`config.mk`:
```
export PLATFORM = ihp-sg13g2
export DESIGN_NAME = apb_conv_master
export DESIGN_NICKNAME = d
export VERILOG_FILES = /design/src/rtl/apb_conv_master.sv
export SDC_FILE = /design/constraint.sdc
export NUM_CORES = 1
export LEC_CHECK = 0
export BUFFER_PORTS_ARGS = -buffer_cell sg13g2_buf_2
export CORE_ASPECT_RATIO = 0.6
export CORE_MARGIN = 30
export CORE_UTILIZATION = 35
export DETAILED_ROUTE_END_ITERATION = 16
export SLEW_MARGIN = 5
export SYNTH_ARGS = -nofsm -noshare
export SYNTH_HDL_FRONTEND = slang
export SYNTH_SLANG_ARGS = --single-unit
```
`constraint.sdc`:
```
create_clock -name HCLK -period 1.55 [get_ports HCLK]
set_input_delay 0.2325 -clock HCLK [delete_from_list [all_inputs] [get_ports HCLK]]
set_output_delay 0.2325 -clock HCLK [all_outputs]
set_load 0.01 [all_outputs]
```
`src/rtl/apb_conv_master.sv`:
```
// APB initiator: a small command FIFO feeds a SETUP/ACCESS sequencer with a
// PREADY-low timeout; each completed transfer lands in a one-entry response register.
module apb_conv_master #(
    parameter int FIFO_DEPTH = 4,
    parameter int TIMEOUT    = 16
) (
    input  logic        HCLK,
    input  logic        HRESETn,
    // command port
    input  logic        cmd_valid,
    output logic        cmd_ready,
    input  logic        cmd_write,
    input  logic [11:0] cmd_addr,
    input  logic [31:0] cmd_wdata,
    // response port
    output logic        rsp_valid,
    input  logic        rsp_ready,
    output logic [31:0] rsp_rdata,
    output logic        rsp_err,
    output logic        rsp_timeout,
    // APB
    output logic [11:0] PADDR,
    output logic [31:0] PWDATA,
    output logic        PWRITE,
    output logic        PSEL,
    output logic        PENABLE,
    input  logic [31:0] PRDATA,
    input  logic        PREADY,
    input  logic        PSLVERR,
    output logic        busy_o
);
    localparam int PTR_W = $clog2(FIFO_DEPTH);
    localparam int CNT_W = PTR_W + 1;
    localparam int TMO_W = (TIMEOUT > 0) ? $clog2(TIMEOUT + 1) : 1;

    typedef struct packed {
        logic        write;
        logic [11:0] addr;
        logic [31:0] wdata;
    } cmd_t;

    typedef enum logic [1:0] {IDLE, SETUP, ACCESS} state_t;

    // ---------------- command FIFO ----------------
    cmd_t             mem_q [FIFO_DEPTH];
    logic [PTR_W-1:0] wr_ptr_q, rd_ptr_q;
    logic [CNT_W-1:0] count_q;
    logic             full, empty, push, pop;
    cmd_t             cmd_in;

    assign full      = (count_q == CNT_W'(FIFO_DEPTH));
    assign empty     = (count_q == '0);
    // Held low while in reset so the port reads all-zero until release.
    assign cmd_ready = HRESETn & ~full;
    assign push      = cmd_valid & cmd_ready;
    assign cmd_in    = '{write: cmd_write, addr: cmd_addr, wdata: cmd_wdata};

    always_ff @(posedge HCLK or negedge HRESETn) begin
        if (!HRESETn) begin
            wr_ptr_q <= '0;
            rd_ptr_q <= '0;
            count_q  <= '0;
        end else begin
            if (push) wr_ptr_q <= wr_ptr_q + 1'b1;
            if (pop)  rd_ptr_q <= rd_ptr_q + 1'b1;
            case ({push, pop})
                2'b10:   count_q <= count_q + 1'b1;
                2'b01:   count_q <= count_q - 1'b1;
                default: count_q <= count_q;
            endcase
        end
    end

    // Storage needs no reset: the count alone decides what is valid.
    always_ff @(posedge HCLK) begin
        if (push) mem_q[wr_ptr_q] <= cmd_in;
    end

    // ---------------- sequencer ----------------
    state_t           state_q, state_d;
    cmd_t             hold_q, hold_d;
    logic [TMO_W-1:0] wait_q, wait_d;
    logic             rsp_valid_q, rsp_valid_d;
    logic [31:0]      rsp_rdata_q, rsp_rdata_d;
    logic             rsp_err_q, rsp_err_d;
    logic             rsp_to_q, rsp_to_d;

    always_ff @(posedge HCLK or negedge HRESETn) begin
        if (!HRESETn) begin
            state_q     <= IDLE;
            hold_q      <= '0;
            wait_q      <= '0;
            rsp_valid_q <= 1'b0;
            rsp_rdata_q <= '0;
            rsp_err_q   <= 1'b0;
            rsp_to_q    <= 1'b0;
        end else begin
            state_q     <= state_d;
            hold_q      <= hold_d;
            wait_q      <= wait_d;
            rsp_valid_q <= rsp_valid_d;
            rsp_rdata_q <= rsp_rdata_d;
            rsp_err_q   <= rsp_err_d;
            rsp_to_q    <= rsp_to_d;
        end
    end

    always_comb begin
        state_d     = state_q;
        pop         = 1'b0;
        hold_d      = hold_q;
        wait_d      = wait_q;
        rsp_valid_d = rsp_valid_q & ~rsp_ready;
        rsp_rdata_d = rsp_rdata_q;
        rsp_err_d   = rsp_err_q;
        rsp_to_d    = rsp_to_q;
        case (state_q)
            IDLE: begin
                // Issue only when the response slot is free, so completions never collide.
                if (!empty && (!rsp_valid_q || rsp_ready)) begin
                    pop    = 1'b1;
                    hold_d = mem_q[rd_ptr_q];
                    if (!hold_d.write) hold_d.wdata = '0;
                    wait_d  = '0;
                    state_d = SETUP;
                end
            end
            SETUP: state_d = ACCESS;
            ACCESS: begin
                if (PREADY) begin
                    state_d     = IDLE;
                    rsp_valid_d = 1'b1;
                    rsp_rdata_d = hold_q.write ? 32'h0 : PRDATA;
                    rsp_err_d   = PSLVERR;
                    rsp_to_d    = 1'b0;
                end else if (TIMEOUT != 0 && wait_q == TMO_W'(TIMEOUT)) begin
                    state_d     = IDLE;
                    rsp_valid_d = 1'b1;
                    rsp_rdata_d = '0;
                    rsp_err_d   = 1'b1;
                    rsp_to_d    = 1'b1;
                end else begin
                    wait_d = wait_q + 1'b1;
                end
            end
            default: state_d = IDLE;
        endcase
    end

    assign PSEL        = (state_q != IDLE);
    assign PENABLE     = (state_q == ACCESS);
    assign PADDR       = hold_q.addr;
    assign PWRITE      = hold_q.write;
    assign PWDATA      = hold_q.wdata;
    assign rsp_valid   = rsp_valid_q;
    assign rsp_rdata   = rsp_rdata_q;
    assign rsp_err     = rsp_err_q;
    assign rsp_timeout = rsp_to_q;
    assign busy_o      = ~empty | (state_q != IDLE);

endmodule

```
==> results of run 1 <==
final cells by class:
cell class	instances	share of cell area [%]
multi-input cells	410	26.8
clock buffers	50	8.47
flip-flops and latches	274	50.1
tie cells	180	4.88
repair buffers	260	8.89
inverters	41	0.861
cells in the mapped netlist:
library cell  number  area share, %
a21o_1             2           0.12
a21oi_1            7           0.29
a21oi_2            1          0.067
a22oi_1           32            1.6
and2_1            36            1.5
and3_1             1          0.058
and4_1             1          0.067
buf_1              9           0.30
buf_16             4           0.84
buf_2             15           0.63
buf_4              4           0.27
buf_8             19            2.1
dfrbpq_1         274             62
inv_1             39           0.98
inv_2              1          0.033
inv_4              1          0.050
mux2_1           224             19
mux4_1            45            7.9
nand2_1            6           0.20
nand2b_1           5           0.21
nand2b_2           1          0.067
nand3_1           10           0.42
nand3b_1           1          0.058
nand4_1            4           0.20
nor2_1             9           0.30
nor2_2             1          0.050
nor3_1             6           0.25
o21ai_1            9           0.38
or2_1              1          0.042
or3_1              2           0.12
tiehi              1          0.033
xnor2_1            5           0.33
xor2_1             1          0.067
cell families (layout without fill, tap and decap cells):
kind of cell              Yosys count  in the layout  share of synthesized area, %
DFF                               274            274                          61.8
muxes                             269            269                          26.6
buffers and inverters              92            351                          5.15
and+or+nand+nor                    84             84                          3.54
AOI/OAI and AO/OA                  51             51                          2.45
xor gates and xnor gates            6              6                         0.401
other                               1            180                        0.0334
critical path: stages, from the launching register on:
cell and delay, ns:
dfrbpq_1 0.32, mux4_1 0.23, and4_1 0.18, buf_2 0.16
buf_1 0.21, a22oi_1 0.10, inv_1 0.04
final timing paths:
check                                 start  slack [ns]       endpoint  cells past startpoint
min in group asynchronous           HRESETn        0.34  rsp_rdata[23]                      2
max in group asynchronous           HRESETn        0.48     PWDATA[19]                      5
worst min register to register      rsp_err        0.30        rsp_err                      2
worst max-delay path            rd_ptr_q[0]        0.19      PWDATA[0]                      6
worst min-delay path                PSLVERR        0.15        rsp_err                      3
worst max register to register  rd_ptr_q[0]        0.19      PWDATA[0]                      6
layer usage:
layer	GRT usage (%)	up-vias	routed length, microns
Metal1	-	3744	-
Metal2	12.1	3140	20700
Metal3	9.96	13	20000
Metal4	0	0	99
Metal5	0	-	0
stage by stage:
stage / utilization, % / hold slack [ns] / power [uW] / setup WS, ns / cell area, sq um
2_1_floorplan: - / 0.276 / 20100 / 0.396 / 23000
3_3_place_gp: 40.4 / 0.290 / 22100 / 0.165 / 24500
3_5_place_dp: 40.4 / 0.299 / 22200 / 0.174 / 24500
4_1_cts: 44.1 / 0.106 / 29200 / 0.144 / 26800
5_1_grt: 44.1 / 0.135 / 30200 / 0.0721 / 26800
6_report: 44.1 / 0.148 / 28900 / 0.194 / 26800
power by group:
part,switching [uW],internal (uW)
registers,1170,14100
logic,2640,4130
clock network,2200,4690
total,6000,22900
sequential cells by signal, indices dropped and copies added (netlist names):
signal / count
rsp_timeout: 1
rsp_rdata: 32
mem_q: 180
wait_q: 5
PWRITE: 1
PWDATA: 32
rsp_err: 1
state_q: 2
count_q: 3
wr_ptr_q: 2
rd_ptr_q: 2
rsp_valid: 1
PADDR: 12
==> metrics.md, run 1 <==
| Metric | Value |
|---|---|
| Finished Layout Cells | 1215 |
| Final WL | 40.8 mm |
| Nets@finish | 1294 |
| Peak VDD IR | around 0.016 V |
| Row count | 50 |
| FF+latch area | about 13000 sq um |
| Most frequent cells in the layout | dfrbpq_1 (274), mux2_1 (224), buf_2 (200) |
| Postcts setup bufs | 0 |
| # Taps | 0 |
| TNS Setup | 0 ns |
| Die W | 382 microns |
| Initial antenna violation count | 0 |
| MaxCap Viol Count | 0 |
| CTS buffer count | 44 |
| Seq/Total Area, Yosys | between 60% and 70% |
| Layout cell share with drive strength beyond 1 | 22.1% |
| Post-synthesis instance total | between 700 and 800 |
| CTS tree | built |
| Commonest non-fill, non-tap cell in the layout | dfrbpq_1 |
| Status | finished clean |
| Relative slew slack | 88.2% |
| Netlist cell types | 33 |
| FMAX | roughly 0.74 GHz |
| Total placed cells including tap cells | 1165 |
| Cts hold-fix bufs | 0 |
| Initial DRC count | 198 |
| Multi-input gate area | 7170 sq um |
| Root Buffer | buf_16 |
| Gr ovfl total | 0 |
| Endpoints failing setup | 0 |
| Final HPWL DP | about 31 mm |
| DRC | 0 |
| DRT antenna net count | 0 |
| Critical path launch point type | register |
| Mapped Area | around 22000 sq um |
| Port bufs | 166 |
| Die Y | 253 microns |
| FILL cells | 3440 |
| Die Area | 96500 sq um |
| Worst setup EP type | register |
| Clock tree buffer depth | 3 |
| #FFs+latches synth | 274 |
| Worst endpoint data arrival time | approximately 1.5 ns |
| Area of the core | between 60000 and 70000 sq um |
| Worst-Margin Slew | 0.296 ns |
| First-pass GRT wire length | 60.5 mm |
| CTS Sinks | 274 |
| Clock Skews | 0.00601 ns |
| Pwr/cell area | 1080 nW/um^2 |
| Vias | 6897 |
| Max-slew violation count | 0 |
| Critical path peak fanout | 8 |
| Pleak | 2.32 uW |
| RSZ-0062 raised after global routing | no |
| First drt pass iteration count | 4 |
| Worst EP required | 1.69 ns |
| Synth warn | 1 |
| Max-fanout violation count | 0 |
| H-Tree Depth | 3 |
| Number of gates resized after cts | 0 |
| Fin crit share | between 80% and 90% |
| Avg Cell Area, Syn | 28.0 sq um |
| WL/cell | ~34 microns |
| Largest net degree at the start of global routing | 9 |
| Area Growth Syn to Fin | 23.3% |
| I/O pin total | 167 |
| Starting Density | 35.8% |
| GPL Wtd Cong | 0.544 |
| GRT Overall Usage | 5.48% |
| Antenna cells | 0 |
| Worst-path clk slew | roughly 0.030 ns |
| Final Critical Period | between 1 and 1.5 ns |
| Hold WC Path Type | in2reg |
| Worst-skew pair later-pin latency | 0.26 ns |
| Vias in the first global route | ~8000 |
| Final Hold Viols | 0 |
| Via/cell ratio | 5.68 |
| CP Class | reg2reg |
No activity file was read; power rests on OpenSTA's default activity.
==> inputs of run 2 (changes only) <==
CORE_ASPECT_RATIO = 1.5   (was 0.6)
==> metrics.md, run 2 (synthesis results as in run 1) <==
| Metric | Value |
|---|---|
| Max-slew violation count | 0 (unchanged) |
| Layout cell share with drive strength beyond 1 | 20.9% (-1.1 points) |
| GPL Wtd Cong | 0.531 (-2.5%) |
| Die Area | 96200 sq um (-0.38%) |
| Die Y | 365 microns (+44%) |
| Area Growth Syn to Fin | 23.5% |
| Clock Skews | 0.00437 ns (-0.00164 ns) |
| FF+latch area | 13400 sq um (unchanged) |
| Vias in the first global route | 7819 (-1.8%) |
| # Taps | 0 (unchanged) |
| Worst setup EP type | register |
| Port bufs | 166 (unchanged) |
| Worst R2R Path Depth | 6 (unchanged) |
| Final WL | 40.9 mm (+0.27%) |
| Critical path peak fanout | 8 (unchanged) |
| Final Core Density | 43.7% (-0.45 points) |
| PnR worst setup slack | 0.167 ns (-0.0263 ns) |
| FMAX | 0.723 GHz (-1.9%) |
| CTS buffer count | 44 (unchanged) |
| WHS Path Cells | 3 (unchanged) |
| Area of the core | 61400 sq um (+1.2%) |
| Largest net degree at the start of global routing | 9 (unchanged) |
| CTS Sinks | 274 (unchanged) |
| CTS tree | built |
| Crit-path max cell delay | 0.26 ns (-0.06 ns) |
| Multi-input gate area | 7170 sq um (unchanged) |
| TNS Setup | 0 ns (unchanged) |
| Endpoints failing setup | 0 (unchanged) |
| Commonest non-fill, non-tap cell in the layout | dfrbpq_1 |
| First drt pass iteration count | 4 (unchanged) |
| Hold endpoint | rsp_err |
| Clock tree buffer depth | 3 (unchanged) |
| DRC | 0 (unchanged) |
| Max-fanout violation count | 0 (unchanged) |
| First-pass GRT wire length | 60.7 mm (+0.35%) |
| Design Area, Final | 26800 sq um (+0.13%) |
| Worst-skew pair later-pin latency | 0.26 ns (about the same) |
| Pwr/cell area | 1070 nW/um^2 (-0.44%) |
| Worst-path clk slew | 0.02 ns (about the same) |
| Cts hold-fix bufs | 0 (unchanged) |
| Starting Density | 35.4% (-0.41 points) |
| Hold WC Path Type | in2reg |
| Initial DRC count | 239 (+21%) |
| WL/cell | 33.4 microns (-0.47%) |
| Root Buffer | buf_16 |
| Gr ovfl total | 0 (unchanged) |
| Nets@finish | 1303 (+0.70%) |
| HP Start | PSLVERR |
| End of the worst register-to-register path | mem_q[0][26] |
| Worst-Margin Slew | 0.453 ns (+0.157 ns) |
| WL Metal2 | 20.7 mm (about the same) |
| Critical path launch point type | register |
| Cells along the critical path | nor2_2 -> a21o_1 -> nor3_1 -> buf_2 -> buf_4 -> mux2_1 |
| GRT Overall Usage | 5.62% (+0.14 points) |
| DR WL Metal3 | 20.0 mm (+0.29%) |
| Fin crit share | 89.2% (+1.7 points) |
| Vias | 6941 (+0.64%) |
| Most frequent cells in the layout | dfrbpq_1 (274), mux2_1 (224), buf_2 (188) |
| Via/cell ratio | 5.67 (-0.10%) |
| RSZ-0062 raised after global routing | no |
| MaxCap Viol Count | 0 (unchanged) |
| Critical-path top delay cell | dfrbpq_1 |
| Biggest register | mem_q |
| Final Hold Viols | 0 (unchanged) |
| Status | finished clean |
| Peak VDD IR | 0.0174 V (+10%) |
| Max Used Layer | Metal4 |
| H-Tree Depth | 3 (unchanged) |
| CP Class | reg2reg |
| Worst endpoint data arrival time | 1.52 ns (+0.02 ns) |
| FF-to-FF setup slack | 0.17 ns (-0.03 ns) |
| Final HPWL DP | 31.3 mm (-0.21%) |
| Initial antenna violation count | 0 (unchanged) |
| I/O pin total | 167 (unchanged) |
| DR WL Metal4 | 143 microns (+44%) |
| Relative slew slack | 81.9% (-6.3 points) |
| Number of gates resized after cts | 0 (unchanged) |
| Die W | 263 microns (-31%) |
| Worst R2R Start | count_q[0] |
| Pleak | 2.36 uW (+1.9%) |
| Max FFs per register | 180 (unchanged) |
| Antenna cells | 0 (unchanged) |
| Row count | 80 (+60%) |
| Hold slack | 0.140 ns (-0.00813 ns) |
| Postcts setup bufs | 0 (unchanged) |
| Worst slack, placed | 0.0790 ns (-0.0954 ns) |
| Dpl cell area | 24500 sq um (+0.13%) |
| Worst EP required | 1.69 ns (about the same) |
| DRT antenna net count | 0 (unchanged) |
| FILL cells | 3495 (+1.6%) |
| Final Critical Period | 1.38 ns (+0.0263 ns) |
## run 2: layout make-up
type / count / share of cell area [%]
flip-flops and latches: 274 / 50.1
multi-input cells: 410 / 26.7
repair buffers: 269 / 9.01
clock buffers: 50 / 8.46
tie cells: 180 / 4.87
inverters: 41 / 0.859
## run 2: routing by layer
layer | global-route usage, % | vias up
Metal1 | - | 3784
Metal2 | 13.0 | 3138
Metal3 | 9.74 | 19
Metal4 | 0 | 0
Metal5 | 0 | -
## run 2: stage by stage
stage,total power [uW],cells
after floorplan,20100,956
after global placement,22000,1174
after detailed placement,22200,1174
after CTS,29100,1224
after global routing,30100,1224
final,28800,1224
## run 2: critical path: cells and delay by family (launching register included)
family	cells	cell delay [ns]
buf+inv	2	0.40
flops	1	0.26
compound gates	1	0.17
mux	1	0.17
simple gates	2	0.25
## run 2: worst max-delay path by stage
stage | from | endpoint | slack, ns | cells past startpoint
6_report | count_q[0] | mem_q[0][26] | 0.17 | 6
5_1_grt | count_q[0] | mem_q[0][33] | 0.01 | 6
4_1_cts | count_q[0] | mem_q[0][26] | 0.12 | 6
3_5_place_dp | HRESETn | mem_q[0][26] | 0.08 | 7
3_3_place_gp | HRESETn | mem_q[0][25] | 0.05 | 7
2_1_floorplan | wait_q[1] | rsp_rdata[10] | 0.40 | 7
## run 2: report_power, final
group	internal (uW)	switching, uW
Clock	4690	2170
Combinational	4110	2620
Sequential	14100	1150
Total	22900	5940
==> inputs of run 3 (changes only) <==
ABC_AREA = 1   (was not set)
TNS_END_PERCENT = 10   (was not set)
==> metrics.md, run 3 <==
| Metric | Value |
|---|---|
| Netlist cell types | 27 (-18%) |
| DR WL Metal4 | 933 microns (+550%) |
| Port bufs | 166 (unchanged) |
| Worst-skew pair later-pin latency | 0.27 ns (about the same) |
| Area Growth Syn to Fin | 20.3% |
| Most frequent cells in the layout | o21ai_1 (345), nand2_1 (279), dfrbpq_1 (274) |
| Biggest register | mem_q |
| Postcts setup bufs | 0 (unchanged) |
| Via/cell ratio | 5.57 (-1.8%) |
| First drt pass iteration count | 4 (unchanged) |
| Worst-path clk slew | 0.02 ns (about the same) |
| Max-fanout violation count | 0 (unchanged) |
| Seq/Total Area, Yosys | 58.1% (-3.7 points) |
| FF-to-FF setup slack | 0.19 ns (+0.02 ns) |
| Commonest cells post-synth | o21ai_1 (345), nand2_1 (279), dfrbpq_1 (274) |
| Worst setup EP type | register |
| Worst R2R Path Depth | 8 (+2) |
| Vias | 10100 (+46%) |
| Post-synthesis instance total | 1351 (+74%) |
| Root Buffer | buf_16 |
| Critical path launch point type | register |
| Clock Skews | 0.0113 ns (+0.00696 ns) |
| GRT Overall Usage | 6.10% (+0.49 points) |
| Simple-Gate Fraction of Synth Area | 12.0% (+8.5 points) |
| CTS tree | built |
| Clock tree buffer depth | 3 (unchanged) |
| TNS Setup | 0 ns (unchanged) |
| CTS Sinks | 274 (unchanged) |
| Largest net degree at the start of global routing | 9 (unchanged) |
| Initial antenna violation count | 0 (unchanged) |
| HP Start | PRDATA[8] |
| Worst R2R Start | count_q[0] |
| I/O pin total | 167 (unchanged) |
| Worst endpoint data arrival time | 1.49 ns (-0.03 ns) |
| Vias in the first global route | 10400 (+33%) |
| FMAX | 0.736 GHz (+1.8%) |
| Share of the synthesized area in the top cell type | 58.1% (-3.7 points) |
| Hold WC Path Type | in2reg |
| End of the worst register-to-register path | mem_q[2][12] |
| #FFs+latches synth | 274 (unchanged) |
| DRC | 0 (unchanged) |
| Count leader, synth | o21ai_1 |
| Row count | 83 (+3.8%) |
| Avg Cell Area, Syn | 17.1 sq um (-39%) |
| # Taps | 0 (unchanged) |
| FF+latch area | 13400 sq um (unchanged) |
| Max-slew violation count | 0 (unchanged) |
| Top cells by area, synth | dfrbpq_1 (58%), o21ai_1 (14%), nand2_1 (8.8%) |
| Fin crit share | 87.6% (-1.6 points) |
| Multi-input gate area | 6990 sq um (-2.6%) |
| Worst-Margin Slew | 0.304 ns (-0.149 ns) |
| Endpoints failing setup | 0 (unchanged) |
| Status | finished clean |
| Xor-xnor portion of the synthesized cell area | 0.377% (-0.024 points) |
| Antenna cells | 0 (unchanged) |
| First-pass GRT wire length | 71.9 mm (+18%) |
| Final Hold Viols | 0 (unchanged) |
| Largest family of logic cells by synthesized area | compound AO/OA/AOI/OAI gates |
| DR WL Metal3 | 21.5 mm (+7.4%) |
| Die Area | 101000 sq um (+5.1%) |
| Pwr/cell area | 1030 nW/um^2 (-4.2%) |
| Cts hold-fix bufs | 0 (unchanged) |
| Die W | 270 microns (+2.4%) |
| Compound-Gate Fraction of Synth Area | 17.8% (+15 points) |
| Critical path peak fanout | 8 (unchanged) |
| Die Y | 375 microns (+2.6%) |
| Mapped Area | 23100 sq um (+6.3%) |
| Starting Density | 35.2% (-0.21 points) |
| WL Metal2 | 24.9 mm (+20%) |
| CP Class | reg2reg |
| Final Critical Period | 1.36 ns (-0.0244 ns) |
| Ys flop type | dfrbpq_1 |
| GPL Wtd Cong | 0.554 (+4.4%) |
| FILL cells | 4043 (+16%) |
| MaxCap Viol Count | 0 (unchanged) |
| Commonest non-fill, non-tap cell in the layout | o21ai_1 |
| Hold endpoint | rsp_rdata[8] |
| Initial DRC count | 380 (+59%) |
| Design Area, Final | 27800 sq um (+3.6%) |
| Worst EP required | 1.68 ns (about the same) |
| Layout cell share with drive strength beyond 1 | 14.3% (-6.6 points) |
| Gr ovfl total | 0 (unchanged) |
| CTS buffer count | 44 (unchanged) |
| Max FFs per register | 180 (unchanged) |
| Synth area leader | dfrbpq_1 |
| RSZ-0062 raised after global routing | no |
| Synth warn | 1 (unchanged) |
| WL/cell | 26.0 microns (-22%) |
| Pleak | 2.52 uW (+6.6%) |
| Final HPWL DP | 37.4 mm (+20%) |
| Area of the core | 65700 sq um (+6.9%) |
| H-Tree Depth | 3 (unchanged) |
| WHS Path Cells | 3 (unchanged) |
| Final WL | 47.4 mm (+16%) |
| Nets@finish | 1899 (+46%) |
| DRT antenna net count | 0 (unchanged) |
| Relative slew slack | 87.9% (+6.0 points) |
| Number of gates resized after cts | 0 (unchanged) |
| Dpl cell area | 25500 sq um (+3.9%) |
| Hold slack | 0.140 ns (+0.0000470 ns) |
| Mux contribution to synthesized area | 0.0786% (-27 points) |
| Peak VDD IR | 0.0171 V (-1.8%) |
==> run 3: layout make-up <==
type | count | area share (%)
clock buffer | 50 | 8.17
timing repair buffer | 336 | 10.2
inverter | 172 | 3.41
multi-input combinational | 808 | 25.2
sequential | 274 | 48.3
tie | 180 | 4.70
==> run 3: kinds of logic (layout without fill, tap and decap cells) <==
family / after synthesis / in the layout
AOI/OAI and AO/OA: 448 / 448
xor gates and xnor gates: 6 / 6
buffers and inverters: 268 / 558
DFF: 274 / 274
muxes: 1 / 1
other: 1 / 180
and+or+nand+nor: 353 / 353
==> run 3: how the worst max path moves through the flow <==
stage / start / endpoint / depth (start not counted)
6_report: count_q[0] / mem_q[2][12] / 8
5_1_grt: rd_ptr_q[1] / PWDATA[21] / 8
4_1_cts: state_q[0] / PENABLE / 6
3_5_place_dp: HRESETn / mem_q[0][24] / 7
3_3_place_gp: HRESETn / mem_q[3][25] / 7
2_1_floorplan: count_q[0] / mem_q[3][0] / 9
==> run 3: layer usage <==
metal	global-route usage, %	share of wire (%)
Metal2	15.0	53
Metal3	9.87	45
Metal4	0.0463	2.0
Metal5	0	0
==> run 3: power by group <==
part / switching (uW) / internal [uW]
Combinational: 4180 / 2520
Sequential: 1060 / 14000
Clock: 2190 / 4690
==> run 3: worst max-delay path, cell delays in order, from the launching register on <==
cell and delay [ns]:
dfrbpq_1 0.21, nor2_2 0.08, nand2_2 0.04, nand3_1 0.20, nor2_2 0.10, nand2_1 0.11, buf_1 0.18, buf_1 0.19
o21ai_1 0.12
==> run 3: through the flow <==
stage	util (%)	cells	power (uW)	worst slack [ns]
6_report	42.3	1820	28600	0.192
5_1_grt	42.3	1820	30200	0.0482
4_1_cts	42.3	1820	28800	0.153
3_5_place_dp	38.8	1770	21800	0.151
3_3_place_gp	38.8	1770	21600	0.175
2_1_floorplan	-	1530	19600	0.552
